--- config.mk ---
export PLATFORM = asap7
export DESIGN_NAME = bicubic_tap_sequencer_flat
export DESIGN_NICKNAME = d
export VERILOG_FILES = /design/src/rtl/bicubic_tap_sequencer_if.sv /design/src/rtl/bicubic_tap_sequencer.sv /design/src/flat_wrapper.sv
export SDC_FILE = /design/constraint.sdc
export NUM_CORES = 1
export LEC_CHECK = 0
export CAP_MARGIN = 0
export CORE_ASPECT_RATIO = 0.6
export CORE_MARGIN = 1
export CORE_UTILIZATION = 66
export CORNER = TC
export DETAILED_ROUTE_END_ITERATION = 10
export DONT_BUFFER_PORTS = 1
export GPL_TIMING_DRIVEN = 0
export PLACE_DENSITY_LB_ADDON = 0.15
export SYNTH_ARGS = -nofsm -noshare
export SYNTH_HDL_FRONTEND = slang
export SYNTH_SLANG_ARGS = --single-unit
--- constraint.sdc ---
# times in ps, capacitances in fF
create_clock -name clk -period 500 [get_ports clk]
set_clock_uncertainty 20 [all_clocks]
set_input_delay 75 -clock clk [delete_from_list [all_inputs] [get_ports clk]]
set_output_delay 75 -clock clk [all_outputs]
set_load 2 [all_outputs]
--- src/rtl/bicubic_tap_sequencer_if.sv ---
// ---------------------------------------------------------------------------
// bicubic_tap_sequencer_if
//
// Bundles every non-clock signal of the bicubic tap sequencer:
//   source stream  : in_valid, in_ready, in_pixel[7:0]
//   multiplier bus : mult_weight_1..4[3:0]   (sign-magnitude weights)
//                    mult_pixel_1..4[8:0]    ({1'b0, window pixel})
//                    mult_inner_product[7:0], mult_inner_product_sign
//   output stream  : out_valid, out_ready, out_pixel[7:0], out_last
//
// The sequencer connects through the slave modport. The surrounding
// environment (line buffer, external multiplier, vertical pass) connects
// through the master modport.
// ---------------------------------------------------------------------------
interface bicubic_tap_sequencer_if;

    logic       in_valid;
    logic       in_ready;
    logic [7:0] in_pixel;

    logic [3:0] mult_weight_1;
    logic [3:0] mult_weight_2;
    logic [3:0] mult_weight_3;
    logic [3:0] mult_weight_4;
    logic [8:0] mult_pixel_1;
    logic [8:0] mult_pixel_2;
    logic [8:0] mult_pixel_3;
    logic [8:0] mult_pixel_4;
    logic [7:0] mult_inner_product;
    logic       mult_inner_product_sign;

    logic       out_valid;
    logic       out_ready;
    logic [7:0] out_pixel;
    logic       out_last;

    modport slave (
        input  in_valid,
        input  in_pixel,
        output in_ready,
        output mult_weight_1,
        output mult_weight_2,
        output mult_weight_3,
        output mult_weight_4,
        output mult_pixel_1,
        output mult_pixel_2,
        output mult_pixel_3,
        output mult_pixel_4,
        input  mult_inner_product,
        input  mult_inner_product_sign,
        output out_valid,
        input  out_ready,
        output out_pixel,
        output out_last
    );

    modport master (
        output in_valid,
        output in_pixel,
        input  in_ready,
        input  mult_weight_1,
        input  mult_weight_2,
        input  mult_weight_3,
        input  mult_weight_4,
        input  mult_pixel_1,
        input  mult_pixel_2,
        input  mult_pixel_3,
        input  mult_pixel_4,
        output mult_inner_product,
        output mult_inner_product_sign,
        input  out_valid,
        output out_ready,
        input  out_pixel,
        input  out_last
    );

endinterface

--- src/rtl/bicubic_tap_sequencer.sv ---
// ---------------------------------------------------------------------------
// bicubic_tap_sequencer
//
// Horizontal x4 bicubic upscaler front/back end. Source pixels of one line
// arrive on a valid/ready stream; a 4-tap window {p[x-1], p[x], p[x+1],
// p[x+2]} (indices clamped to the line) is kept around each source pixel.
// For each of the four output phases the window and that phase's weights
// are driven to an external multiplier, and its sign-magnitude inner product
// is clamped to an unsigned 8-bit pixel and registered onto the output
// stream.
//
// Parameters:
//   LINE_W         source pixels per line (>= 3)
//   PHASE0..PHASE3 packed weights {w1,w2,w3,w4}, each {sign, mag[2:0]}
//
// Ports:
//   clk    rising-edge clock
//   rst_n  synchronous active-low reset
//   bus    bicubic_tap_sequencer_if.slave (source stream, multiplier bus,
//          output stream)
// ---------------------------------------------------------------------------
module bicubic_tap_sequencer #(
    parameter int          LINE_W = 960,
    parameter logic [15:0] PHASE0 = 16'h0700,
    parameter logic [15:0] PHASE1 = 16'hB649,
    parameter logic [15:0] PHASE2 = 16'h9559,
    parameter logic [15:0] PHASE3 = 16'h946B
) (
    input  logic                   clk,
    input  logic                   rst_n,
    bicubic_tap_sequencer_if.slave bus
);

    localparam int CNT_W = $clog2(LINE_W + 1);

    typedef enum logic [2:0] {
        IDLE  = 3'd0,   // waiting for p0 of a new line
        FILL  = 3'd1,   // collecting p1, p2 before the first window is valid
        EMIT  = 3'd2,   // producing the four phases of the current window
        SHIFT = 3'd3,   // waiting for the next source pixel
        FLUSH = 3'd4    // past the line end: replicate the last pixel
    } state_t;

    // -----------------------------------------------------------------------
    // State
    // -----------------------------------------------------------------------
    state_t             state_q,     state_d;
    logic [1:0]         phase_q,     phase_d;
    logic [CNT_W-1:0]   in_cnt_q,    in_cnt_d;
    logic [1:0]         flush_cnt_q, flush_cnt_d;
    logic [7:0]         win_q [4];
    logic [7:0]         win_d [4];
    logic               out_valid_q, out_valid_d;
    logic [7:0]         out_pixel_q, out_pixel_d;
    logic               out_last_q,  out_last_d;

    // -----------------------------------------------------------------------
    // Combinational helpers
    // -----------------------------------------------------------------------
    logic        in_accept;
    logic        can_capture;
    logic        last_window;
    logic [7:0]  cap_pixel;
    logic [15:0] phase_weights;

    // Window update requests raised by the FSM and applied in one place.
    logic        do_load;
    logic        do_shift;
    logic [7:0]  shift_in;

    // Input is only taken in the states that consume source pixels; reset
    // forces in_ready low regardless of the (possibly stale) state register.
    assign bus.in_ready = rst_n &&
                          ((state_q == IDLE) || (state_q == FILL) || (state_q == SHIFT));
    assign in_accept    = bus.in_valid && bus.in_ready;

    // The output register may be overwritten when empty or being drained.
    assign can_capture  = !out_valid_q || bus.out_ready;

    // After the last source pixel, two flush shifts move the window to
    // x = LINE_W-1; that is the window whose phase-3 output ends the line.
    assign last_window  = (in_cnt_q == CNT_W'(LINE_W)) && (flush_cnt_q == 2'd2);

    // Negative products clamp to black; magnitude passes through otherwise.
    assign cap_pixel    = bus.mult_inner_product_sign ? 8'h00 : bus.mult_inner_product;

    always_comb begin
        case (phase_q)
            2'd0:    phase_weights = PHASE0;
            2'd1:    phase_weights = PHASE1;
            2'd2:    phase_weights = PHASE2;
            default: phase_weights = PHASE3;
        endcase
    end

    // The multiplier bus follows phase and window directly, so it is stable
    // whenever those are held by output backpressure.
    assign bus.mult_weight_1 = phase_weights[15:12];
    assign bus.mult_weight_2 = phase_weights[11:8];
    assign bus.mult_weight_3 = phase_weights[7:4];
    assign bus.mult_weight_4 = phase_weights[3:0];

    assign bus.mult_pixel_1  = {1'b0, win_q[0]};
    assign bus.mult_pixel_2  = {1'b0, win_q[1]};
    assign bus.mult_pixel_3  = {1'b0, win_q[2]};
    assign bus.mult_pixel_4  = {1'b0, win_q[3]};

    assign bus.out_valid     = out_valid_q;
    assign bus.out_pixel     = out_pixel_q;
    assign bus.out_last      = out_last_q;

    // -----------------------------------------------------------------------
    // Next-state and datapath logic
    // -----------------------------------------------------------------------
    // NOTE: every signal written here gets a default first; a path that left
    // one unassigned would infer a latch.
    always_comb begin
        state_d     = state_q;
        phase_d     = phase_q;
        in_cnt_d    = in_cnt_q;
        flush_cnt_d = flush_cnt_q;
        out_valid_d = out_valid_q;
        out_pixel_d = out_pixel_q;
        out_last_d  = out_last_q;
        do_load     = 1'b0;
        do_shift    = 1'b0;
        shift_in    = bus.in_pixel;

        // A presented output that is taken and not replaced empties the slot.
        if (out_valid_q && bus.out_ready) begin
            out_valid_d = 1'b0;
        end

        case (state_q)
            IDLE: begin
                if (in_accept) begin
                    // p0 fills the whole window: left-edge replication.
                    do_load  = 1'b1;
                    in_cnt_d = CNT_W'(1);
                    state_d  = FILL;
                end
            end

            FILL: begin
                if (in_accept) begin
                    do_shift = 1'b1;
                    in_cnt_d = in_cnt_q + CNT_W'(1);
                    // Third accept leaves the window at {p0, p0, p1, p2}.
                    if (in_cnt_q == CNT_W'(2)) begin
                        state_d = EMIT;
                    end
                end
            end

            EMIT: begin
                if (can_capture) begin
                    out_pixel_d = cap_pixel;
                    out_valid_d = 1'b1;
                    out_last_d  = (phase_q == 2'd3) && last_window;
                    if (phase_q != 2'd3) begin
                        phase_d = phase_q + 2'd1;
                    end else begin
                        phase_d = 2'd0;
                        if (in_cnt_q < CNT_W'(LINE_W)) begin
                            state_d = SHIFT;
                        end else if (flush_cnt_q < 2'd2) begin
                            state_d = FLUSH;
                        end else begin
                            state_d     = IDLE;
                            in_cnt_d    = '0;
                            flush_cnt_d = 2'd0;
                        end
                    end
                end
            end

            SHIFT: begin
                if (in_accept) begin
                    do_shift = 1'b1;
                    in_cnt_d = in_cnt_q + CNT_W'(1);
                    state_d  = EMIT;
                end
            end

            FLUSH: begin
                // Right-edge replication: the newest tap is duplicated.
                do_shift    = 1'b1;
                shift_in    = win_q[3];
                flush_cnt_d = flush_cnt_q + 2'd1;
                state_d     = EMIT;
            end

            default: begin
                state_d = IDLE;
            end
        endcase

        for (int k = 0; k < 4; k++) begin
            win_d[k] = win_q[k];
        end
        if (do_load) begin
            for (int k = 0; k < 4; k++) begin
                win_d[k] = bus.in_pixel;
            end
        end else if (do_shift) begin
            win_d[0] = win_q[1];
            win_d[1] = win_q[2];
            win_d[2] = win_q[3];
            win_d[3] = shift_in;
        end
    end

    // -----------------------------------------------------------------------
    // State register
    // -----------------------------------------------------------------------
    // NOTE: state uses non-blocking assignments so every register samples
    // the pre-edge values, independent of statement order.
    always_ff @(posedge clk) begin
        if (!rst_n) begin
            state_q     <= IDLE;
            phase_q     <= 2'd0;
            in_cnt_q    <= '0;
            flush_cnt_q <= 2'd0;
            out_valid_q <= 1'b0;
            out_pixel_q <= 8'h00;
            out_last_q  <= 1'b0;
            // NOTE: the window is four flops rather than a RAM, so clearing
            // it in reset is cheap and keeps the mult bus defined after reset.
            for (int k = 0; k < 4; k++) begin
                win_q[k] <= 8'h00;
            end
        end else begin
            state_q     <= state_d;
            phase_q     <= phase_d;
            in_cnt_q    <= in_cnt_d;
            flush_cnt_q <= flush_cnt_d;
            out_valid_q <= out_valid_d;
            out_pixel_q <= out_pixel_d;
            out_last_q  <= out_last_d;
            for (int k = 0; k < 4; k++) begin
                win_q[k] <= win_d[k];
            end
        end
    end

endmodule
--- src/flat_wrapper.sv ---
// flat-port wrapper written by rule: the top's interface ports become plain ports
module bicubic_tap_sequencer_flat 
#(
    parameter int          LINE_W = 960,
    parameter logic [15:0] PHASE0 = 16'h0700,
    parameter logic [15:0] PHASE1 = 16'hB649,
    parameter logic [15:0] PHASE2 = 16'h9559,
    parameter logic [15:0] PHASE3 = 16'h946B
)
  (clk, rst_n, bus_in_valid, bus_in_pixel, bus_in_ready, bus_mult_weight_1, bus_mult_weight_2, bus_mult_weight_3, bus_mult_weight_4, bus_mult_pixel_1, bus_mult_pixel_2, bus_mult_pixel_3, bus_mult_pixel_4, bus_mult_inner_product, bus_mult_inner_product_sign, bus_out_valid, bus_out_ready, bus_out_pixel, bus_out_last);
  bicubic_tap_sequencer_if bus_i ();
  input  logic clk;
  input  logic rst_n;
  input wire logic [$bits(bus_i.in_valid)-1:0] bus_in_valid;
  input wire logic [$bits(bus_i.in_pixel)-1:0] bus_in_pixel;
  output wire logic [$bits(bus_i.in_ready)-1:0] bus_in_ready;
  output wire logic [$bits(bus_i.mult_weight_1)-1:0] bus_mult_weight_1;
  output wire logic [$bits(bus_i.mult_weight_2)-1:0] bus_mult_weight_2;
  output wire logic [$bits(bus_i.mult_weight_3)-1:0] bus_mult_weight_3;
  output wire logic [$bits(bus_i.mult_weight_4)-1:0] bus_mult_weight_4;
  output wire logic [$bits(bus_i.mult_pixel_1)-1:0] bus_mult_pixel_1;
  output wire logic [$bits(bus_i.mult_pixel_2)-1:0] bus_mult_pixel_2;
  output wire logic [$bits(bus_i.mult_pixel_3)-1:0] bus_mult_pixel_3;
  output wire logic [$bits(bus_i.mult_pixel_4)-1:0] bus_mult_pixel_4;
  input wire logic [$bits(bus_i.mult_inner_product)-1:0] bus_mult_inner_product;
  input wire logic [$bits(bus_i.mult_inner_product_sign)-1:0] bus_mult_inner_product_sign;
  output wire logic [$bits(bus_i.out_valid)-1:0] bus_out_valid;
  input wire logic [$bits(bus_i.out_ready)-1:0] bus_out_ready;
  output wire logic [$bits(bus_i.out_pixel)-1:0] bus_out_pixel;
  output wire logic [$bits(bus_i.out_last)-1:0] bus_out_last;
  assign bus_i.in_valid = bus_in_valid;
  assign bus_i.in_pixel = bus_in_pixel;
  assign bus_in_ready = bus_i.in_ready;
  assign bus_mult_weight_1 = bus_i.mult_weight_1;
  assign bus_mult_weight_2 = bus_i.mult_weight_2;
  assign bus_mult_weight_3 = bus_i.mult_weight_3;
  assign bus_mult_weight_4 = bus_i.mult_weight_4;
  assign bus_mult_pixel_1 = bus_i.mult_pixel_1;
  assign bus_mult_pixel_2 = bus_i.mult_pixel_2;
  assign bus_mult_pixel_3 = bus_i.mult_pixel_3;
  assign bus_mult_pixel_4 = bus_i.mult_pixel_4;
  assign bus_i.mult_inner_product = bus_mult_inner_product;
  assign bus_i.mult_inner_product_sign = bus_mult_inner_product_sign;
  assign bus_out_valid = bus_i.out_valid;
  assign bus_i.out_ready = bus_out_ready;
  assign bus_out_pixel = bus_i.out_pixel;
  assign bus_out_last = bus_i.out_last;
  bicubic_tap_sequencer #(.LINE_W(LINE_W), .PHASE0(PHASE0), .PHASE1(PHASE1), .PHASE2(PHASE2), .PHASE3(PHASE3)) u_core (.clk(clk), .rst_n(rst_n), .bus(bus_i));
endmodule
--- asap7_excerpts/config.mk ---
# From asap7/config.mk (excerpt)
# The design's config.mk overrides what is set with ?=.
export DONT_USE_CELLS          = *x1p*_ASAP7* *xp*_ASAP7*
export DONT_USE_CELLS          += SDF* ICG*
export IO_PLACER_H             ?= M4
export IO_PLACER_V             ?= M5
export MIN_ROUTING_LAYER       ?= M2
export MIN_CLK_ROUTING_LAYER   ?= M4
export MAX_ROUTING_LAYER       ?= M7
--- asap7_excerpts/tech.lef ---
# From asap7/lef/asap7_tech_1x_201209.lef (excerpt)
LAYER M1
  TYPE ROUTING ;
  DIRECTION VERTICAL ;
  PITCH 0.036 ;
  WIDTH 0.018 ;
END M1
LAYER M2
  TYPE ROUTING ;
  DIRECTION HORIZONTAL ;
  WIDTH 0.018 ;
  PITCH 0.045 0.036 ;
END M2
LAYER M3
  TYPE ROUTING ;
  DIRECTION VERTICAL ;
  PITCH 0.036 ;
  WIDTH 0.018 ;
END M3
LAYER M4
  TYPE ROUTING ;
  DIRECTION HORIZONTAL ;
  PITCH 0.048 ;
  WIDTH 0.024 ;
END M4
LAYER M5
  TYPE ROUTING ;
  DIRECTION VERTICAL ;
  PITCH 0.048 ;
  WIDTH 0.024 ;
END M5
LAYER M6
  TYPE ROUTING ;
  DIRECTION HORIZONTAL ;
  PITCH 0.064 ;
  WIDTH 0.032 ;
END M6
LAYER M7
  TYPE ROUTING ;
  DIRECTION VERTICAL ;
  PITCH 0.064 ;
  WIDTH 0.032 ;
  TYPE ROUTING ;
  DIRECTION VERTICAL ;
END M7
# From asap7/lef/asap7sc7p5t_28_R_1x_220121a.lef (excerpt)
SITE asap7sc7p5t
  CLASS CORE ;
  SIZE 0.054 BY 0.270 ;
END asap7sc7p5t
--- asap7_excerpts/setRC.tcl ---
# From asap7/setRC.tcl (excerpt)
# Resistance in kohm and capacitance in fF, per um of wire. Final timing uses extracted values instead.
set_layer_rc -layer M2 -resistance 4.62311E-02 -capacitance 1.84542E-01
set_layer_rc -layer M3 -resistance 3.63251E-02 -capacitance 1.53955E-01
set_layer_rc -layer M4 -resistance 2.03083E-02 -capacitance 1.89434E-01
set_layer_rc -layer M5 -resistance 1.93005E-02 -capacitance 1.71593E-01
set_layer_rc -layer M6 -resistance 1.18619E-02 -capacitance 1.76146E-01
set_layer_rc -layer M7 -resistance 1.25311E-02 -capacitance 1.47030E-01
set_wire_rc -signal -resistance 3.23151E-02 -capacitance 1.73323E-01
set_wire_rc -clock -resistance 5.13971E-02 -capacitance 1.44549E-01
--- asap7_excerpts/cells.lib ---
/* An excerpt, not the whole library; the values are those that the flow read. It holds, for a
   selection of cell families, the type with the most total area after synthesis of run 1. Some
   cells of the worst setup path after synthesis of run 1 are included. Some of that path's arcs
   have their delay table, with only the index points near the path's slews and loads. Where several
   tables fit an arc's edges, the slowest sets its delay; tables that set no delay on this path are
   left out. Further tables are examples, with their first few index points only. Units and nominal
   conditions, the same in each file, are given once. Everything else is left out. */
/* asap7/lib/NLDM/asap7sc7p5t_AO_RVT_TT_nldm_211120.lib.gz */
library (asap7sc7p5t_AO_RVT_TT_nldm_211120) {
  delay_model : table_lookup;
  capacitive_load_unit (1,ff);
  leakage_power_unit : "1pW";
  time_unit : "1ps";
  voltage_unit : "1V";
  nom_temperature : 25;
  nom_voltage : 0.7;
  operating_conditions (PVT_0P7V_25C) {
    process : 1;
    temperature : 25;
    voltage : 0.7;
  }
  lu_table_template (delay_template_7x7_x1) {
    variable_1 : input_net_transition;
    variable_2 : total_output_net_capacitance;
  }
  power_lut_template (power_template_7x7_x1) {
    variable_1 : input_transition_time;
    variable_2 : total_output_net_capacitance;
  }
  cell (AO21x1_ASAP7_75t_R) {
    area : 0.08748;
    leakage_power () {
      value : 121.333;
    }
    pin (Y) {
      direction : output;
      function : "(A1 * A2) + (B)";
      internal_power () {
        related_pin : "B";
        when : "(!A1 * !A2)";
        rise_power (power_template_7x7_x1) {
          index_1 ("5, 10, 20");
          index_2 ("0.72, 1.44, 2.88");
          values ( \
            "0.101072, 0.105126, 0.108445", \
            "0.096912, 0.100737, 0.104178", \
            "0.092836, 0.0960597, 0.100402" \
          );
        }
      }
    }
    pin (A1) {
      direction : input;
      capacitance : 0.556025;
    }
    pin (A2) {
      direction : input;
      capacitance : 0.57002;
    }
    pin (B) {
      direction : input;
      capacitance : 0.570737;
    }
  }
  cell (AO21x2_ASAP7_75t_R) {
    area : 0.10206;
    pin (Y) {
      direction : output;
      function : "(A1 * A2) + (B)";
      timing () {
        related_pin : "B";
        timing_sense : positive_unate;
        timing_type : combinational;
        when : "(!A1 * A2)";
        cell_fall (delay_template_7x7_x1) {
          index_1 ("10, 20, 40");
          index_2 ("1.44, 2.88");
          values ( \
            "26.6295, 30.1124", \
            "29.1894, 32.6963", \
            "34.1224, 37.5864" \
          );
        }
      }
    }
    pin (A1) {
      direction : input;
      capacitance : 0.556339;
    }
    pin (A2) {
      direction : input;
      capacitance : 0.5718;
    }
    pin (B) {
      direction : input;
      capacitance : 0.572446;
    }
  }
}
/* asap7/lib/NLDM/asap7sc7p5t_INVBUF_RVT_TT_nldm_220122.lib.gz */
library (asap7sc7p5t_INVBUF_RVT_TT_nldm_211120) {
  lu_table_template (delay_template_7x7_x1) {
    variable_1 : input_net_transition;
    variable_2 : total_output_net_capacitance;
  }
  cell (BUFx6f_ASAP7_75t_R) {
    area : 0.1458;
    pin (Y) {
      direction : output;
      function : "A";
      timing () {
        related_pin : "A";
        timing_sense : positive_unate;
        timing_type : combinational;
        cell_fall (delay_template_7x7_x1) {
          index_1 ("10, 20");
          index_2 ("2.88, 5.76, 11.52");
          values ( \
            "17.6858, 19.9362, 23.7036", \
            "21.2604, 23.4789, 27.2467" \
          );
        }
      }
    }
    pin (A) {
      direction : input;
      capacitance : 1.20287;
    }
  }
}
/* asap7/lib/NLDM/asap7sc7p5t_OA_RVT_TT_nldm_211120.lib.gz */
library (asap7sc7p5t_OA_RVT_TT_nldm_211120) {
  lu_table_template (delay_template_7x7_x1) {
    variable_1 : input_net_transition;
    variable_2 : total_output_net_capacitance;
  }
  cell (OA211x2_ASAP7_75t_R) {
    area : 0.11664;
    leakage_power () {
      value : 158.446;
    }
    pin (Y) {
      direction : output;
      function : "(A1 * B * C) + (A2 * B * C)";
      timing () {
        related_pin : "A1";
        timing_sense : positive_unate;
        timing_type : combinational;
        cell_fall (delay_template_7x7_x1) {
          index_1 ("5, 10, 20, 40");
          index_2 ("1.44, 2.88");
          values ( \
            "31.6938, 35.6554", \
            "32.9037, 36.8356", \
            "35.2463, 39.199", \
            "40.2139, 44.1153" \
          );
        }
      }
    }
    pin (A1) {
      direction : input;
      capacitance : 0.488092;
    }
    pin (A2) {
      direction : input;
      capacitance : 0.516908;
    }
    pin (B) {
      direction : input;
      capacitance : 0.393812;
    }
    pin (C) {
      direction : input;
      capacitance : 0.404454;
    }
  }
}
/* asap7/lib/NLDM/asap7sc7p5t_SEQ_RVT_TT_nldm_220123.lib */
library (asap7sc7p5t_SEQ_RVT_TT_nldm_220123) {
  lu_table_template (delay_template_7x7) {
    variable_1 : input_net_transition;
    variable_2 : total_output_net_capacitance;
  }
  power_lut_template (passive_power_template_7x1) {
    variable_1 : input_transition_time;
  }
  cell (DFFHQNx1_ASAP7_75t_R) {
    area : 0.2916;
    leakage_power () {
      value : 229.737;
    }
    pin (QN) {
      direction : output;
      function : "IQN";
      timing () {
        related_pin : "CLK";
        timing_sense : non_unate;
        timing_type : rising_edge;
        cell_fall (delay_template_7x7) {
          index_1 ("5, 10");
          index_2 ("2.88, 5.76");
          values ( \
            "58.9449, 71.3712", \
            "60.6831, 73.1098" \
          );
        }
      }
    }
    pin (CLK) {
      direction : input;
      capacitance : 0.474736;
      internal_power () {
        when : "(!D * !QN)";
        fall_power (passive_power_template_7x1) {
          index_1 ("5, 10, 20");
          values ( \
            "0.573837, 0.570405, 0.564506" \
          );
        }
      }
    }
    pin (D) {
      direction : input;
      capacitance : 0.558822;
    }
    ff (IQN,IQNN) {
      clocked_on : "CLK";
      next_state : "!D";
    }
  }
}
/* asap7/lib/NLDM/asap7sc7p5t_SIMPLE_RVT_TT_nldm_211120.lib.gz */
library (asap7sc7p5t_SIMPLE_RVT_TT_nldm_211120) {
  lu_table_template (delay_template_7x7_x1) {
    variable_1 : input_net_transition;
    variable_2 : total_output_net_capacitance;
  }
  cell (OR4x1_ASAP7_75t_R) {
    area : 0.10206;
    pin (Y) {
      direction : output;
      function : "(A) + (B) + (C) + (D)";
      timing () {
        related_pin : "A";
        timing_sense : positive_unate;
        timing_type : combinational;
        cell_fall (delay_template_7x7_x1) {
          index_1 ("40, 80");
          index_2 ("2.88, 5.76, 11.52");
          values ( \
            "51.1899, 62.2446, 81.9758", \
            "60.4767, 71.8602, 91.7959" \
          );
        }
      }
    }
    pin (A) {
      direction : input;
      capacitance : 0.596175;
    }
    pin (B) {
      direction : input;
      capacitance : 0.551855;
    }
    pin (C) {
      direction : input;
      capacitance : 0.547777;
    }
    pin (D) {
      direction : input;
      capacitance : 0.567232;
    }
  }
}
Use of the excerpt's cells after synthesis of run 1
{"cell_type": "DFFHQNx1", "count": 59, "total_area_um2": 17.204}
{"cell_type": "AO21x1", "count": 45, "total_area_um2": 3.937}
{"cell_type": "OA211x2", "count": 29, "total_area_um2": 3.383}
{"cell_type": "AO21x2", "count": 3, "total_area_um2": 0.306}
{"cell_type": "OR4x1", "count": 3, "total_area_um2": 0.306}
{"cell_type": "BUFx6f", "count": 1, "total_area_um2": 0.146}
{"cell_type": "other types (24)", "count": 238, "total_area_um2": 18.721}
{"cell_type": "total", "count": 378, "total_area_um2": 44.002}

Worst setup path after synthesis of run 1, arc by arc
No wires, ideal clock.
{"block": "synth_path_start", "path_type": "register -> register", "launch_clk_at_ps": 0.0}
{"cell_type": "DFFHQNx1", "arc": "CLK to QN", "edges": "rise to fall", "input_slew_ps": 0.0, "fanout": 7, "load_cap_fF": 3.93, "arc_delay_ps": 61.7, "t_out_ps": 61.7}
{"cell_type": "OR4x1", "arc": "A to Y", "edges": "fall to fall", "input_slew_ps": 41.6, "fanout": 5, "load_cap_fF": 3.04, "arc_delay_ps": 52.2, "t_out_ps": 113.9}
{"cell_type": "OR5x1", "arc": "D to Y", "edges": "fall to fall", "input_slew_ps": 30.0, "fanout": 1, "load_cap_fF": 0.57, "arc_delay_ps": 48.7, "t_out_ps": 162.6}
{"cell_type": "AO21x2", "arc": "A2 to Y", "edges": "fall to fall", "input_slew_ps": 15.1, "fanout": 3, "load_cap_fF": 2.21, "arc_delay_ps": 28.3, "t_out_ps": 191.0}
{"cell_type": "BUFx6f", "arc": "A to Y", "edges": "fall to fall", "input_slew_ps": 14.0, "fanout": 10, "load_cap_fF": 5.76, "arc_delay_ps": 21.3, "t_out_ps": 212.3}
{"cell_type": "OA211x2", "arc": "A1 to Y", "edges": "fall to fall", "input_slew_ps": 11.3, "fanout": 1, "load_cap_fF": 0.57, "arc_delay_ps": 30.8, "t_out_ps": 243.1}
{"cell_type": "AO21x2", "arc": "B to Y", "edges": "fall to fall", "input_slew_ps": 12.6, "fanout": 1, "load_cap_fF": 0.56, "arc_delay_ps": 25.2, "t_out_ps": 268.3}
{"block": "synth_capture", "arrival_ps": 268.3, "required_time_ps": 474.2, "path_slack_ps": 205.9}

==> impl_summary.md, run 1 <==
Run status
The run finished with clean final reports.

Place
The standard cell area after detailed placement is 45.7 um^2. The total placed cells including tap cells is 431. The last weighted congestion value of the routability-driven placer is 0.587. Timing analysis after detailed placement gives a worst setup slack of 189 ps. The half-perimeter wire length of the detailed placement result is 691 um.

In this run the tool buffered the top-level ports with 0 buffer cells.

Routing
The first-pass iteration count of the detailed router is 4. Summed over all layers, the routed wires come to 923 um. In this run, the number of DRC markers left after iteration 0 of detailed routing was 109.

Summing over every cut layer, the via total after detailed routing is 3,349. In this run the remaining antenna-violating nets after routing total 0. The average wire per cell in the routed design is 2.03 um. After detailed routing, the number of remaining DRC violations is 0. Dividing the detail-routed via count by the number of cells gives 7.38.

STA
For the pin with the worst max-slew slack, the measured transition is 76.3 ps. The number of slew-limit violations in the final report is 0. Setup repair after global routing left no endpoint under its margin. The final hold violation count is 0. Setup violations remaining at the end of the flow were counted as 0.

The period utilization is 66.7%. Adding up every negative setup slack in the final design gives 0 ps. In this run the tightest slew margin relative to its limit is 76.2%. Setup slack closes at 167 ps. The routed design could run at a clock period as short as 333 ps. Derived from the worst setup path, the maximum achievable clock frequency is 3000 MHz. The final-layout worst hold slack is 6.92 ps.

Pwr
The logic gate share of total power is 17.6%. The analysis attributes to net switching a power of 0.0784 mW. The power density over the cells is 6010 nW/um^2.

The power share of the clock group is 30.3%. In this run the static leakage power is 45.6 nW. The sequential power share is 52.1%. In this run switching power makes up 27.4% of total power.

The total internal power is 0.207 mW. The worst ir drop on vdd is 0.00373 V. The sum of internal, switching and leakage power is 0.286 mW.

Die
The row count is 23. The die footprint is 104 um^2. The core area is 65.1 um^2. The die height is 8.33 um. Measured along the x axis, the die boundary spans 12.5 um.

The count of pins on the block boundary is 84. The initial cell density of the core is 67.6%.

Global route
Global routing finished with a remaining overflow of 0. The number of global-route vias before repair is 2,933. The global router's overall resource usage is 11.0%. The first global-routing pass estimated 1.42 mm of wire. Entering global routing, the biggest net connects 11 pins.

Synth
The number of instances in the synthesized netlist is 378. The area share of fa/ha/maj cells after synthesis is 0%. The mean instance size in the synthesized netlist is 0.116 um^2. The fraction of synthesized cell area in xor and xnor cells is 0.364%.

Summed over its instances, the top area cell type makes up 39.1% of the synthesized netlist area. The number of warning messages in the yosys log is 1. After synthesis, the share of flip-flops with an asynchronous set or reset is 0%. The most common cell in the synthesized netlist is INVx1. The largest family of logic cells by synthesized area is compound AO/OA/AOI/OAI gates. The count of cell types in the netlist is 30. The fraction of the yosys area taken by sequential cells is 39.1%. The most common flop cell mapped by yosys is DFFHQNx1. The area fraction in compound gates after synthesis is 24.5%. Yosys attributes the largest share of cell area to DFFHQNx1 (39%), AO21x1 (8.9%), OA211x2 (7.7%). The fraction of the mapped netlist area in simple logic gates is 23.4%. By count the netlist is led by INVx1 (60), DFFHQNx1 (59), AO21x1 (45). The area of the mapped netlist is 44.0 um^2. The dominant cell type by area after synthesis is DFFHQNx1. The total of flip-flops plus latches after synthesis is 59.

Cells and area
In the final layout, the share of cells above drive strength 1 is 34.1%. The final-stage net count is 425. After filler insertion, the fill cell instance count of the layout stands at 333.

0 antenna diodes ended up in the layout. The final core utilization is 73.1%. The area overhead of the layout relative to synthesis is 8.05%. The post-route standard cell area excluding fillers is 47.5 um^2. For this run, the number of standard cells in the final layout without fillers is 454.

Worst setup path
Data on the critical path is required at its endpoint by 405 ps. The critical path is of the register to primary output type. Along the worst path, the maximum fanout reaches 9. The worst setup path is captured at a primary output. STA classifies the critical path startpoint as a register.

At the worst endpoint, the arrival time is 238 ps.

Clocking
The number of clock sinks seen by CTS is 59. The number of buffers created by CTS is 9. The H-tree generated during clock tree synthesis spans 3 levels. Clock-pin slew was measured on the worst setup and hold paths at 30 ps. The root buffer cell chosen for the clock tree is BUFx2. The clock passes through at most 2 buffers. The number of gates resized after CTS is 0. At the later pin of the worst-skew pair, clock insertion delay measures 63 ps.

The CTS tree is done.

Worst hold path
The path class of the lowest-slack min-delay path is primary input to register.

Run
The number of maximum-capacitance constraint violations is 0.
-- timing repair --
action                                  CTS  global route
hold buffers                              7             1
hold endpoints to repair                  7             1
setup buffers                             0             0
endpoints found under the setup margin    0             0
-- layer usage --
layer | routed length [um] | track usage (%)
M2 | 356 | 26.3
M3 | 352 | 17.1
M4 | 171 | 7.11
M5 | 43 | 3.64
M6 | 0 | 0
M7 | 0 | 0
-- cell usage in the layout, fill, tap and decap left out, drive strengths merged, types with 3 or more instances in the layout --
master	synthesis	routed
AND4	5	5
NOR2	16	16
AO32	3	3
DFFHQN	59	59
OR4	3	3
TIELO	1	8
AND2	23	23
BUF	37	59
NAND2	7	7
AND3	29	29
INV	60	61
OR5	3	3
AO21	48	48
OR3	21	21
OR2	4	4
OA21	18	18
OA211	29	29
OAI21	3	3
-- worst max-delay path, stage by stage (launching register included) --
cell and delay [ps]:
DFFHQNx1 56, BUFx4f 27, INVx1 31, OA211x2 37, BUFx2 24
-- power by group through the flow --
stage | logic [mW] | clock network [mW] | registers (mW)
detailed placement | 0.0489 | 0 | 0.155
finish | 0.0504 | 0.0866 | 0.149
global placement | 0.0484 | 0 | 0.155
global route | 0.0527 | 0.0911 | 0.149
floorplan | 0.0436 | 0 | 0.155
CTS | 0.0499 | 0.0869 | 0.149
-- logic make-up (layout without fill, tap and decap cells) --
kind of cell	Yosys count	after routing
other cells	2	9
simple gates	114	114
flops	59	59
compound gates	105	105
buf+inv	97	120
xor+xnor	1	1
-- layout make-up --
class / instances / area (um^2) / area share [%]
inverter: 60 / 2.62 / 5.52
buffer: 37 / 2.84 / 5.98
tap: 46 / 1.34 / 2.82
tie: 9 / 0.394 / 0.828
multi-input combinational: 220 / 21.2 / 44.7
sequential: 59 / 17.2 / 36.2
clock inverter: 1 / 0.0729 / 0.153
clock buffer: 14 / 1.24 / 2.61
timing repair buffer: 8 / 0.583 / 1.23
-- state kept, by name, indices dropped and copies added, names as in the netlist --
| signal | count |
|---|---|
| u_core.bus.out_valid | 1 |
| u_core.state_q | 3 |
| u_core.flush_cnt_q | 2 |
| u_core.phase_q | 2 |
| u_core.bus.out_pixel | 8 |
| u_core.bus.out_last | 1 |
| u_core.in_cnt_q | 10 |
| u_core.win_q | 32 |
-- worst paths after layout --
kind                                                          from                                   end  slack, ps  cells past startpoint
worst min-delay path                     bus_mult_inner_product[6]  u_core.bus.out_pixel[6]$_SDFFE_PN0P_          7                      2
worst max register to register     u_core.in_cnt_q[6]$_SDFFE_PN0P_       u_core.in_cnt_q[7]$_SDFFE_PN0P_        182                      6
worst max-delay path                u_core.state_q[0]$_SDFFE_PN0P_                          bus_in_ready        167                      4
worst min register to register  u_core.flush_cnt_q[1]$_SDFFE_PN0P_        u_core.state_q[2]$_SDFFE_PN0P_         43                      1
No activity file was read; power rests on OpenSTA's default activity.
==> run 2: changes to the inputs <==
--- a/config.mk
+++ b/config.mk
@@ -5,10 +5,11 @@
 export SDC_FILE = /design/constraint.sdc
 export NUM_CORES = 1
 export LEC_CHECK = 0
+export ABC_AREA = 1
 export CAP_MARGIN = 0
 export CORE_ASPECT_RATIO = 0.6
 export CORE_MARGIN = 1
-export CORE_UTILIZATION = 66
+export CORE_UTILIZATION = 63
 export CORNER = TC
 export DETAILED_ROUTE_END_ITERATION = 10
 export DONT_BUFFER_PORTS = 1
==> constraint.sdc (replaced) <==
# times in ps, capacitances in fF
create_clock -name clk -period 340 [get_ports clk]
set_clock_uncertainty 20 [all_clocks]
set_input_delay 51 -clock clk [delete_from_list [all_inputs] [get_ports clk]]
set_output_delay 51 -clock clk [all_outputs]
set_load 2 [all_outputs]
==> run 2 against run 1 <==
Worst setup slack got worse by 130 ps. Cell count rose by 15%. Largest cell class unchanged. Register-to-register slack got worse by 130 ps. Largest power group is now combinational logic. Count of clock-buffer cells in the layout did not move. Clock power rose by 73%. Sequential share of layout area fell by 5.8 points. Die area rose by 18%.
==> impl_summary.md, run 2 <==
Worst setup path
STA puts the critical path data required time at 269 ps. The register-to-register setup slack is 47 ps. The top fanout value on the critical path is 6.

The endpoint of the most critical register-to-register path is u_core.win_q[0][5]$_SDFFE_PN0P_. The type of destination of the critical path is a primary output. STA classifies the critical path startpoint as a register. The number of cells traversed by the worst register-to-register path is 10.

Data on the critical path arrives at its endpoint at 228 ps. The startpoint identified for the worst register-to-register timing path is u_core.state_q[0]$_SDFFE_PN0P_. The critical path is of the register to primary output type.

Global route
The total overflow left after global routing is 0. The global router's overall resource usage is 10.6%. The number of global-route vias before repair is 3,293.

Entering global routing, the biggest net connects 11 pins. The first-pass GRT wire length is 1.60 mm.

Die
The die footprint is 123 um^2. The row count is 25. During I/O placement, the number of pins put on the boundary was 84. The core area is 78.4 um^2. The width of the die is 13.7 um. The die height is 8.99 um.

The initial utilization of the core area, before any placement, comes to 65.5%.

Routing
In the routed layout, each cell is associated on average with a via count of 6.88. The M4 wire length is 145 um. The post-detailed-route DRC marker count is 0. Summing over every cut layer, the via total after detailed routing is 3,596. The first-pass iteration count of the detailed router is 4.

The routed design has 1.02 mm of wire. Summed over all nets, wire length on M3 after detailed routing comes to 429 um. The M2 wire length is 393 um. The count of nets left with antenna violations after detail routing is 0.

The number of DRC markers in iteration 0 is 44. The average wire per cell in the routed design is 1.95 um.

STA
Setup repair after global routing left no endpoint under its margin. The number of slew-limit violations in the final report is 0. Setup violations remaining at the end of the flow were counted as 0. The minimum clock period after layout is 299 ps. Dividing the final minimum period by the clock period gives 88.0%. Based on the critical path, the design can be clocked at up to 3340 MHz. At the pin with the least slew margin, the transition time is 76.9 ps.

The summed negative setup slack over all endpoints is 0 ps. The worst max-slew margin expressed relative to the limit is 76.0%. The final hold violation count came to 0.

Cells and area
The library cell used most frequently in the layout, excluding fill and tap cells, is OAI21x1. The number of flip-flops under the largest register name is 32. The most flop-heavy register is u_core.win_q. Once layout is complete, the cells apart from fillers number 523. The sequential standard cell area is 17.2 um^2. The number of filler cells placed in the layout is 420. The layout cell share with drive strength beyond 1 is 28.5%. From synthesis to final layout, the design area changed by 10.3%. In the layout the commonest cells are OAI21x1 (67), DFFHQNx1 (59), BUFx2 (51). The number of diodes added for antenna fixing is 0. The multi-input combinational cell area is 27.0 um^2. The final-stage net count is 490.

Place
Buffers placed on the I/O ports in this run total 0. The half-perimeter wire length of the detailed placement result is 762 um. Routability-driven placement finished with a final weighted congestion of 0.553.

The number of placed instances, taps included, is 481.

Clocking
The number of clock sinks seen by CTS is 59. At the later pin of the worst-skew pair, clock insertion delay measures 61 ps. The clock transition at the registers of the reported paths is 20 ps.

For this design, the CTS-stage hold fixing added 25 buffers. The number of setup buffers added after CTS is 0. The CTS tree is done. The number of buffers created by CTS is 9. Post-CTS repair changed the size of 0 cells. CTS placed an instance of BUFx4 at the clock tree root.

No sink is reached through more buffers than the 2 on the longest clock path. The H-tree was split into 3 levels.

Synth
In this run the biggest area consumer among cell types represents 33.5% of the synthesized area. For this run, the number of Yosys warnings is 1. After synthesis, the share of flip-flops with an asynchronous set or reset is 0%.

Counting instances in the post-synthesis netlist gives the leading cell types as OAI21x1 (67), DFFHQNx1 (59), INVx1 (50). By area the synthesized netlist is led by DFFHQNx1 (33%), OAI21x1 (15%), AOI21x1 (11%). Yosys instantiated no cell more often than OAI21x1. Summing every instance area after synthesis gives 51.4 um^2. Counting flops and latches in the post-synthesis netlist gives 59. The number of instances in the synthesized netlist is 424. Averaged over all synthesized cells, the footprint is 0.121 um^2. The dominant cell type by area after synthesis is DFFHQNx1. The fraction of the yosys area taken by sequential cells is 33.5%. The count of cell types in the netlist is 28. The most common flop cell mapped by yosys is DFFHQNx1.

Pwr
For this design the ratio of total power to cell area is 14,900 nW/um^2. VDD sags by at most 0.00352 V. The leakage power summed over all cells is 50.3 nW.

Worst hold path
The worst hold path terminates at u_core.bus.out_pixel[3]$_SDFFE_PN0P_. The cell depth of the worst hold path is 3. In this run the worst hold path is classified as primary input to register. The worst min-delay path startpoint is bus_mult_inner_product[3].

Run status
The flow ran to the end, and the final reports show no timing, DRC or antenna violations.

Run
The number of maximum-capacitance constraint violations is 0.
-- run 2: cell count changes after synthesis, sizes merged, moves of 4 or more --
cell   before  now
OR2         4    0
NAND2       7   31
NOR2       16   34
AND3       29   24
OAI21       3   67
INV        60   71
AO21       48   19
AND2       23   14
OA21       18   13
OR3        21    3
AND4        5    0
OA211      29    0
AOI21       1   48
-- run 2: layout make-up --
cell class | count | area share, %
Sequential cell | 59 | 30.4
Tie cell | 9 | 0.695
Tap cell | 50 | 2.57
Multi-Input combinational cell | 257 | 47.6
Clock buffer | 14 | 2.65
Timing Repair Buffer | 27 | 3.47
Clock inverter | 1 | 0.129
Inverter | 71 | 6.23
Buffer | 35 | 6.33
-- run 2: worst max path at each step --
stage / start / endpoint / slack (ps) / cells after the start
after detailed placement: u_core.phase_q[1]$_SDFFE_PN0P_ / u_core.in_cnt_q[0]$_SDFFE_PN0P_ / 46 / 8
after global placement: u_core.phase_q[1]$_SDFFE_PN0P_ / u_core.in_cnt_q[0]$_SDFFE_PN0P_ / 47 / 8
after CTS: u_core.phase_q[0]$_SDFFE_PN0P_ / bus_mult_weight_4[1] / 39 / 2
after global routing: u_core.phase_q[0]$_SDFFE_PN0P_ / bus_mult_weight_4[1] / 32 / 2
final: u_core.phase_q[0]$_SDFFE_PN0P_ / bus_mult_weight_4[1] / 41 / 2
after floorplan: u_core.phase_q[1]$_SDFFE_PN0P_ / u_core.in_cnt_q[0]$_SDFFE_PN0P_ / 65 / 8
-- run 2: kinds of logic after synthesis --
family | share of synthesized area, %
other | 0.170
buffers and inverters | 13.9
flip-flops | 33.5
AO/OA/AOI/OAI | 31.9
AND/OR/NAND/NOR | 20.6
-- run 2: where the power goes --
| part | switching [mW] | internal (mW) |
|---|---|---|
| sequential | 0.0235 | 0.267 |
| clock | 0.0726 | 0.0772 |
| combinational | 0.263 | 0.141 |
| total | 0.359 | 0.486 |
-- run 2: through the flow --
step                      utilization, %  instance area [um^2]  power [mW]  hold slack (ps)  worst slack, ps
after CTS                           72.1                  56.5       0.844             1.23             39.4
after global routing                72.3                  56.7       0.871            0.154             31.8
after global placement              67.8                  53.1       0.688             39.4             47.3
after floorplan                        -                  51.7       0.655             39.2             65.4
after detailed placement            67.8                  53.1       0.693             39.7             46.1
final                               72.3                  56.7       0.844             3.70             40.8
-- run 2: critical path: stages (launching register included) --
cell and delay, ps:
DFFHQNx1 84, NOR2x1 46, BUFx2 35
-- run 2: metal layers --
layer	global-route usage, %	part of all wire, %
M2	25.4	39
M7	0	0
M5	2.85	4.9
M4	5.23	14
M3	18.4	42
M6	0	0
==> run 3: changes to the inputs <==
--- a/config.mk
+++ b/config.mk
@@ -9,7 +9,7 @@
 export CAP_MARGIN = 0
 export CORE_ASPECT_RATIO = 0.6
 export CORE_MARGIN = 1
-export CORE_UTILIZATION = 63
+export CORE_UTILIZATION = 66
 export CORNER = TC
 export DETAILED_ROUTE_END_ITERATION = 10
 export DONT_BUFFER_PORTS = 1
==> constraint.sdc (replaced) <==
# times in ps, capacitances in fF
create_clock -name clk -period 384 [get_ports clk]
set_clock_uncertainty 20 [all_clocks]
set_input_delay 57.6 -clock clk [delete_from_list [all_inputs] [get_ports clk]]
set_output_delay 57.6 -clock clk [all_outputs]
set_load 2 [all_outputs]
==> run 3 against run 2 <==
Combinational power down 12%. Worst hold slack improved by 4.9 ps. Cell count shrank 0.19%. Critical path depth unchanged. Count of clock-buffer cells in the layout did not move. Die area fell by 3.7%. Non-clock buffer count decreased by 2. Clock power fell by 3%. Utilization increased by 1.8 points. First-iteration DRC count increased by 43%. Total power decreased by 10%. Design area increased by 0.15%.
==> impl_summary.md, run 3 (synthesized netlist as in run 2, its figures left out) <==
Run status
The flow ran to the end, and the final reports show no timing, DRC or antenna violations.

Global route
The maximum number of pins on one net before global-route repair is 11. After global routing the overflow that remains totals 0. In the global route stage, overall resource usage came out at 10.5%.

The first global-routing pass estimated 1.58 mm of wire. The number of global-route vias before repair is 3,359.

Pwr
VDD sags by at most 0.00416 V. The leakage power summed over all cells is 50.6 nW. The logic gate share of total power is 47.0%. The power dissipated by switching net loads is 0.320 mW. The power share of the clock group is 19.2%.

The share of total power dissipated in sequential elements is 33.8%. The total internal power is 0.439 mW. Net switching is 42.2% of the power. For this design the ratio of total power to cell area is 13,400 nW/um^2. After layout, the design draws a total of 0.760 mW.

Cells and area
The library cell used most frequently in the layout, excluding fill and tap cells, is OAI21x1. The most flop-heavy register is u_core.win_q. Cells fill 74.2% of the core in the end. The area overhead of the layout relative to synthesis is 10.5%.

Counting the fill cells in the layout gives 375. The library cells used most frequently in the layout, excluding fill and tap cells, are OAI21x1 (67), DFFHQNx1 (59), INVx1 (50). After the last flow step, the layout net total stands at 488. The non-filler instance count after layout is 522. Cells with a size suffix above 1 make up 28.4% of the layout. The finished cells cover 56.8 um^2.

The number of diodes added for antenna fixing is 0. The register with the most flip-flops in the layout has 32 of them.

STA
The routed design could run at a clock period as short as 305 ps. Setup repair after global routing left no endpoint under its margin. The final-layout worst hold slack is 8.60 ps. The summed negative setup slack over all endpoints is 0 ps. The worst max-slew margin expressed relative to the limit is 76.0%.

The pin slew with the least headroom to its limit is 76.7 ps. The period utilization is 79.4%. The worst setup slack after layout is 79.0 ps.

The number of slew-limit violations in the final report was 0. The final hold violation count was 0. Setup violations remaining at the end of the flow were counted as 0. The maximum achievable frequency is 3280 MHz.

Worst setup path
In this run the critical register-to-register path is launched from u_core.phase_q[0]$_SDFFE_PN0P_. The critical path startpoint category is a register. In this design, the stage delay of the slowest critical-path cell is 84 ps. The register-to-register setup slack is 86 ps. The cell family contributing the most delay on the critical path is flip-flops. The signal on the critical path passes through NOR2x1 > BUFx2. The critical path required time is 306 ps.

Of all nets on the critical path, the largest fanout is 6. The slowest cell on the critical path is DFFHQNx1. The type of destination of the critical path is a primary output. The setup path with the least slack is of type register to primary output.

STA puts the critical path data arrival time at 227 ps. Tracing the worst setup path back leads to its startpoint at u_core.phase_q[0]$_SDFFE_PN0P_. Together, buffers and inverters on the worst path number 1.

Clocking
In this run the number of H-tree levels came out at 3. TritonCTS built the clock tree. The worst-case clock buffer depth is 2. The root cell of the clock tree is BUFx4. The clock latency on the worst-skew pair is 61 ps.

The number of buffers created by CTS is 9. The clock transition at the registers of the reported paths is 22 ps. Gates resized during post-CTS repair numbered 0. The number of clock sinks seen by CTS is 59.

Routing
The average wire per cell in the routed design is 1.88 um. The number of DRC markers in iteration 0 is 63. The detailed-route wire length is 981 um. The first-pass iteration count of the detailed router is 3.

After detailed routing, the number of vias per cell comes to 6.90. The count of nets left with antenna violations once routing finished came out at 0. The via count of the routed design is 3,600. After detailed routing, the number of remaining DRC violations is 0.

Die
The width of the die is 13.4 um. The initialized floorplan defines 25 standard-cell rows. The floorplan step defined a die boundary enclosing 118 um^2. The count of pins on the block boundary is 84.

The die height is 8.83 um. The initial cell density of the core is 67.1%. The core area is 76.5 um^2.

Place
Summed over all nets, the half-perimeter wirelength after detailed placement is 752 um. Including well taps, the total number of placed cells is 481. OpenSTA, run right after detailed placement, puts the worst setup slack at 87.3 ps.

The standard cell area after detailed placement is 53.1 um^2. The congestion estimate from routability-driven global placement came to 0.534. The number of buffers inserted by port buffering is 0.

Worst hold path
The worst min-delay path startpoint is bus_in_pixel[3]. The path class of the lowest-slack min-delay path is primary input to register.

Run
The number of maximum-capacitance constraint violations is 0.
run 3: cell types whose count changed in the layout (fill, tap and decap cells not counted), sizes merged:
cell  before  now
INV       72   73
BUF       76   74
run 3: tightest hold or removal path: cells and delay by family:
kind                   cells  cell delay (ps)
buffers and inverters      1               17
AO/OA/AOI/OAI              2               31
run 3: what timing repair did:
item | 4_1_cts | 5_1_grt
setup buffers | 0 | 0
hold buffers | 24 | 1
hold endpoints to repair | 40 | 1
run 3: area by class of cell:
type	count	area, um^2	share of cell area, %
clock inverter	2	0.175	0.308
sequential	59	17.2	30.3
multi-input combinational	257	27.0	47.5
buffer	35	3.59	6.32
inverter	71	3.53	6.22
clock buffer	14	1.63	2.88
tap	50	1.46	2.57
timing repair buffer	25	1.82	3.21
tie	9	0.394	0.694
run 3: path summary, 6_finish.rpt:
path | end | depth (start not counted)
min reg2reg | u_core.bus.out_pixel[2]$_SDFFE_PN0P_ | 2
min | u_core.win_q[0][11]$_SDFFE_PN0P_ | 3
max reg2reg | u_core.in_cnt_q[1]$_SDFFE_PN0P_ | 8
max | bus_mult_weight_4[1] | 2
run 3: metal layers:
metal / up-vias / wire length, um / GRT usage [%]
M1: 1423 / - / -
M2: 1851 / 372 / 24.3
M3: 271 / 417 / 18.7
M4: 55 / 149 / 5.68
M5: 0 / 42 / 2.89
M6: 0 / 0 / 0
M7: - / 0 / 0
run 3: power by group through the flow:
| stage | sequential (mW) | clock (mW) | combinational [mW] |
|---|---|---|---|
| detailed placement | 0.264 | 0 | 0.349 |
| global route | 0.258 | 0.153 | 0.373 |
| CTS | 0.257 | 0.147 | 0.357 |
| floorplan | 0.263 | 0 | 0.317 |
| finish | 0.256 | 0.146 | 0.357 |
| global placement | 0.264 | 0 | 0.346 |
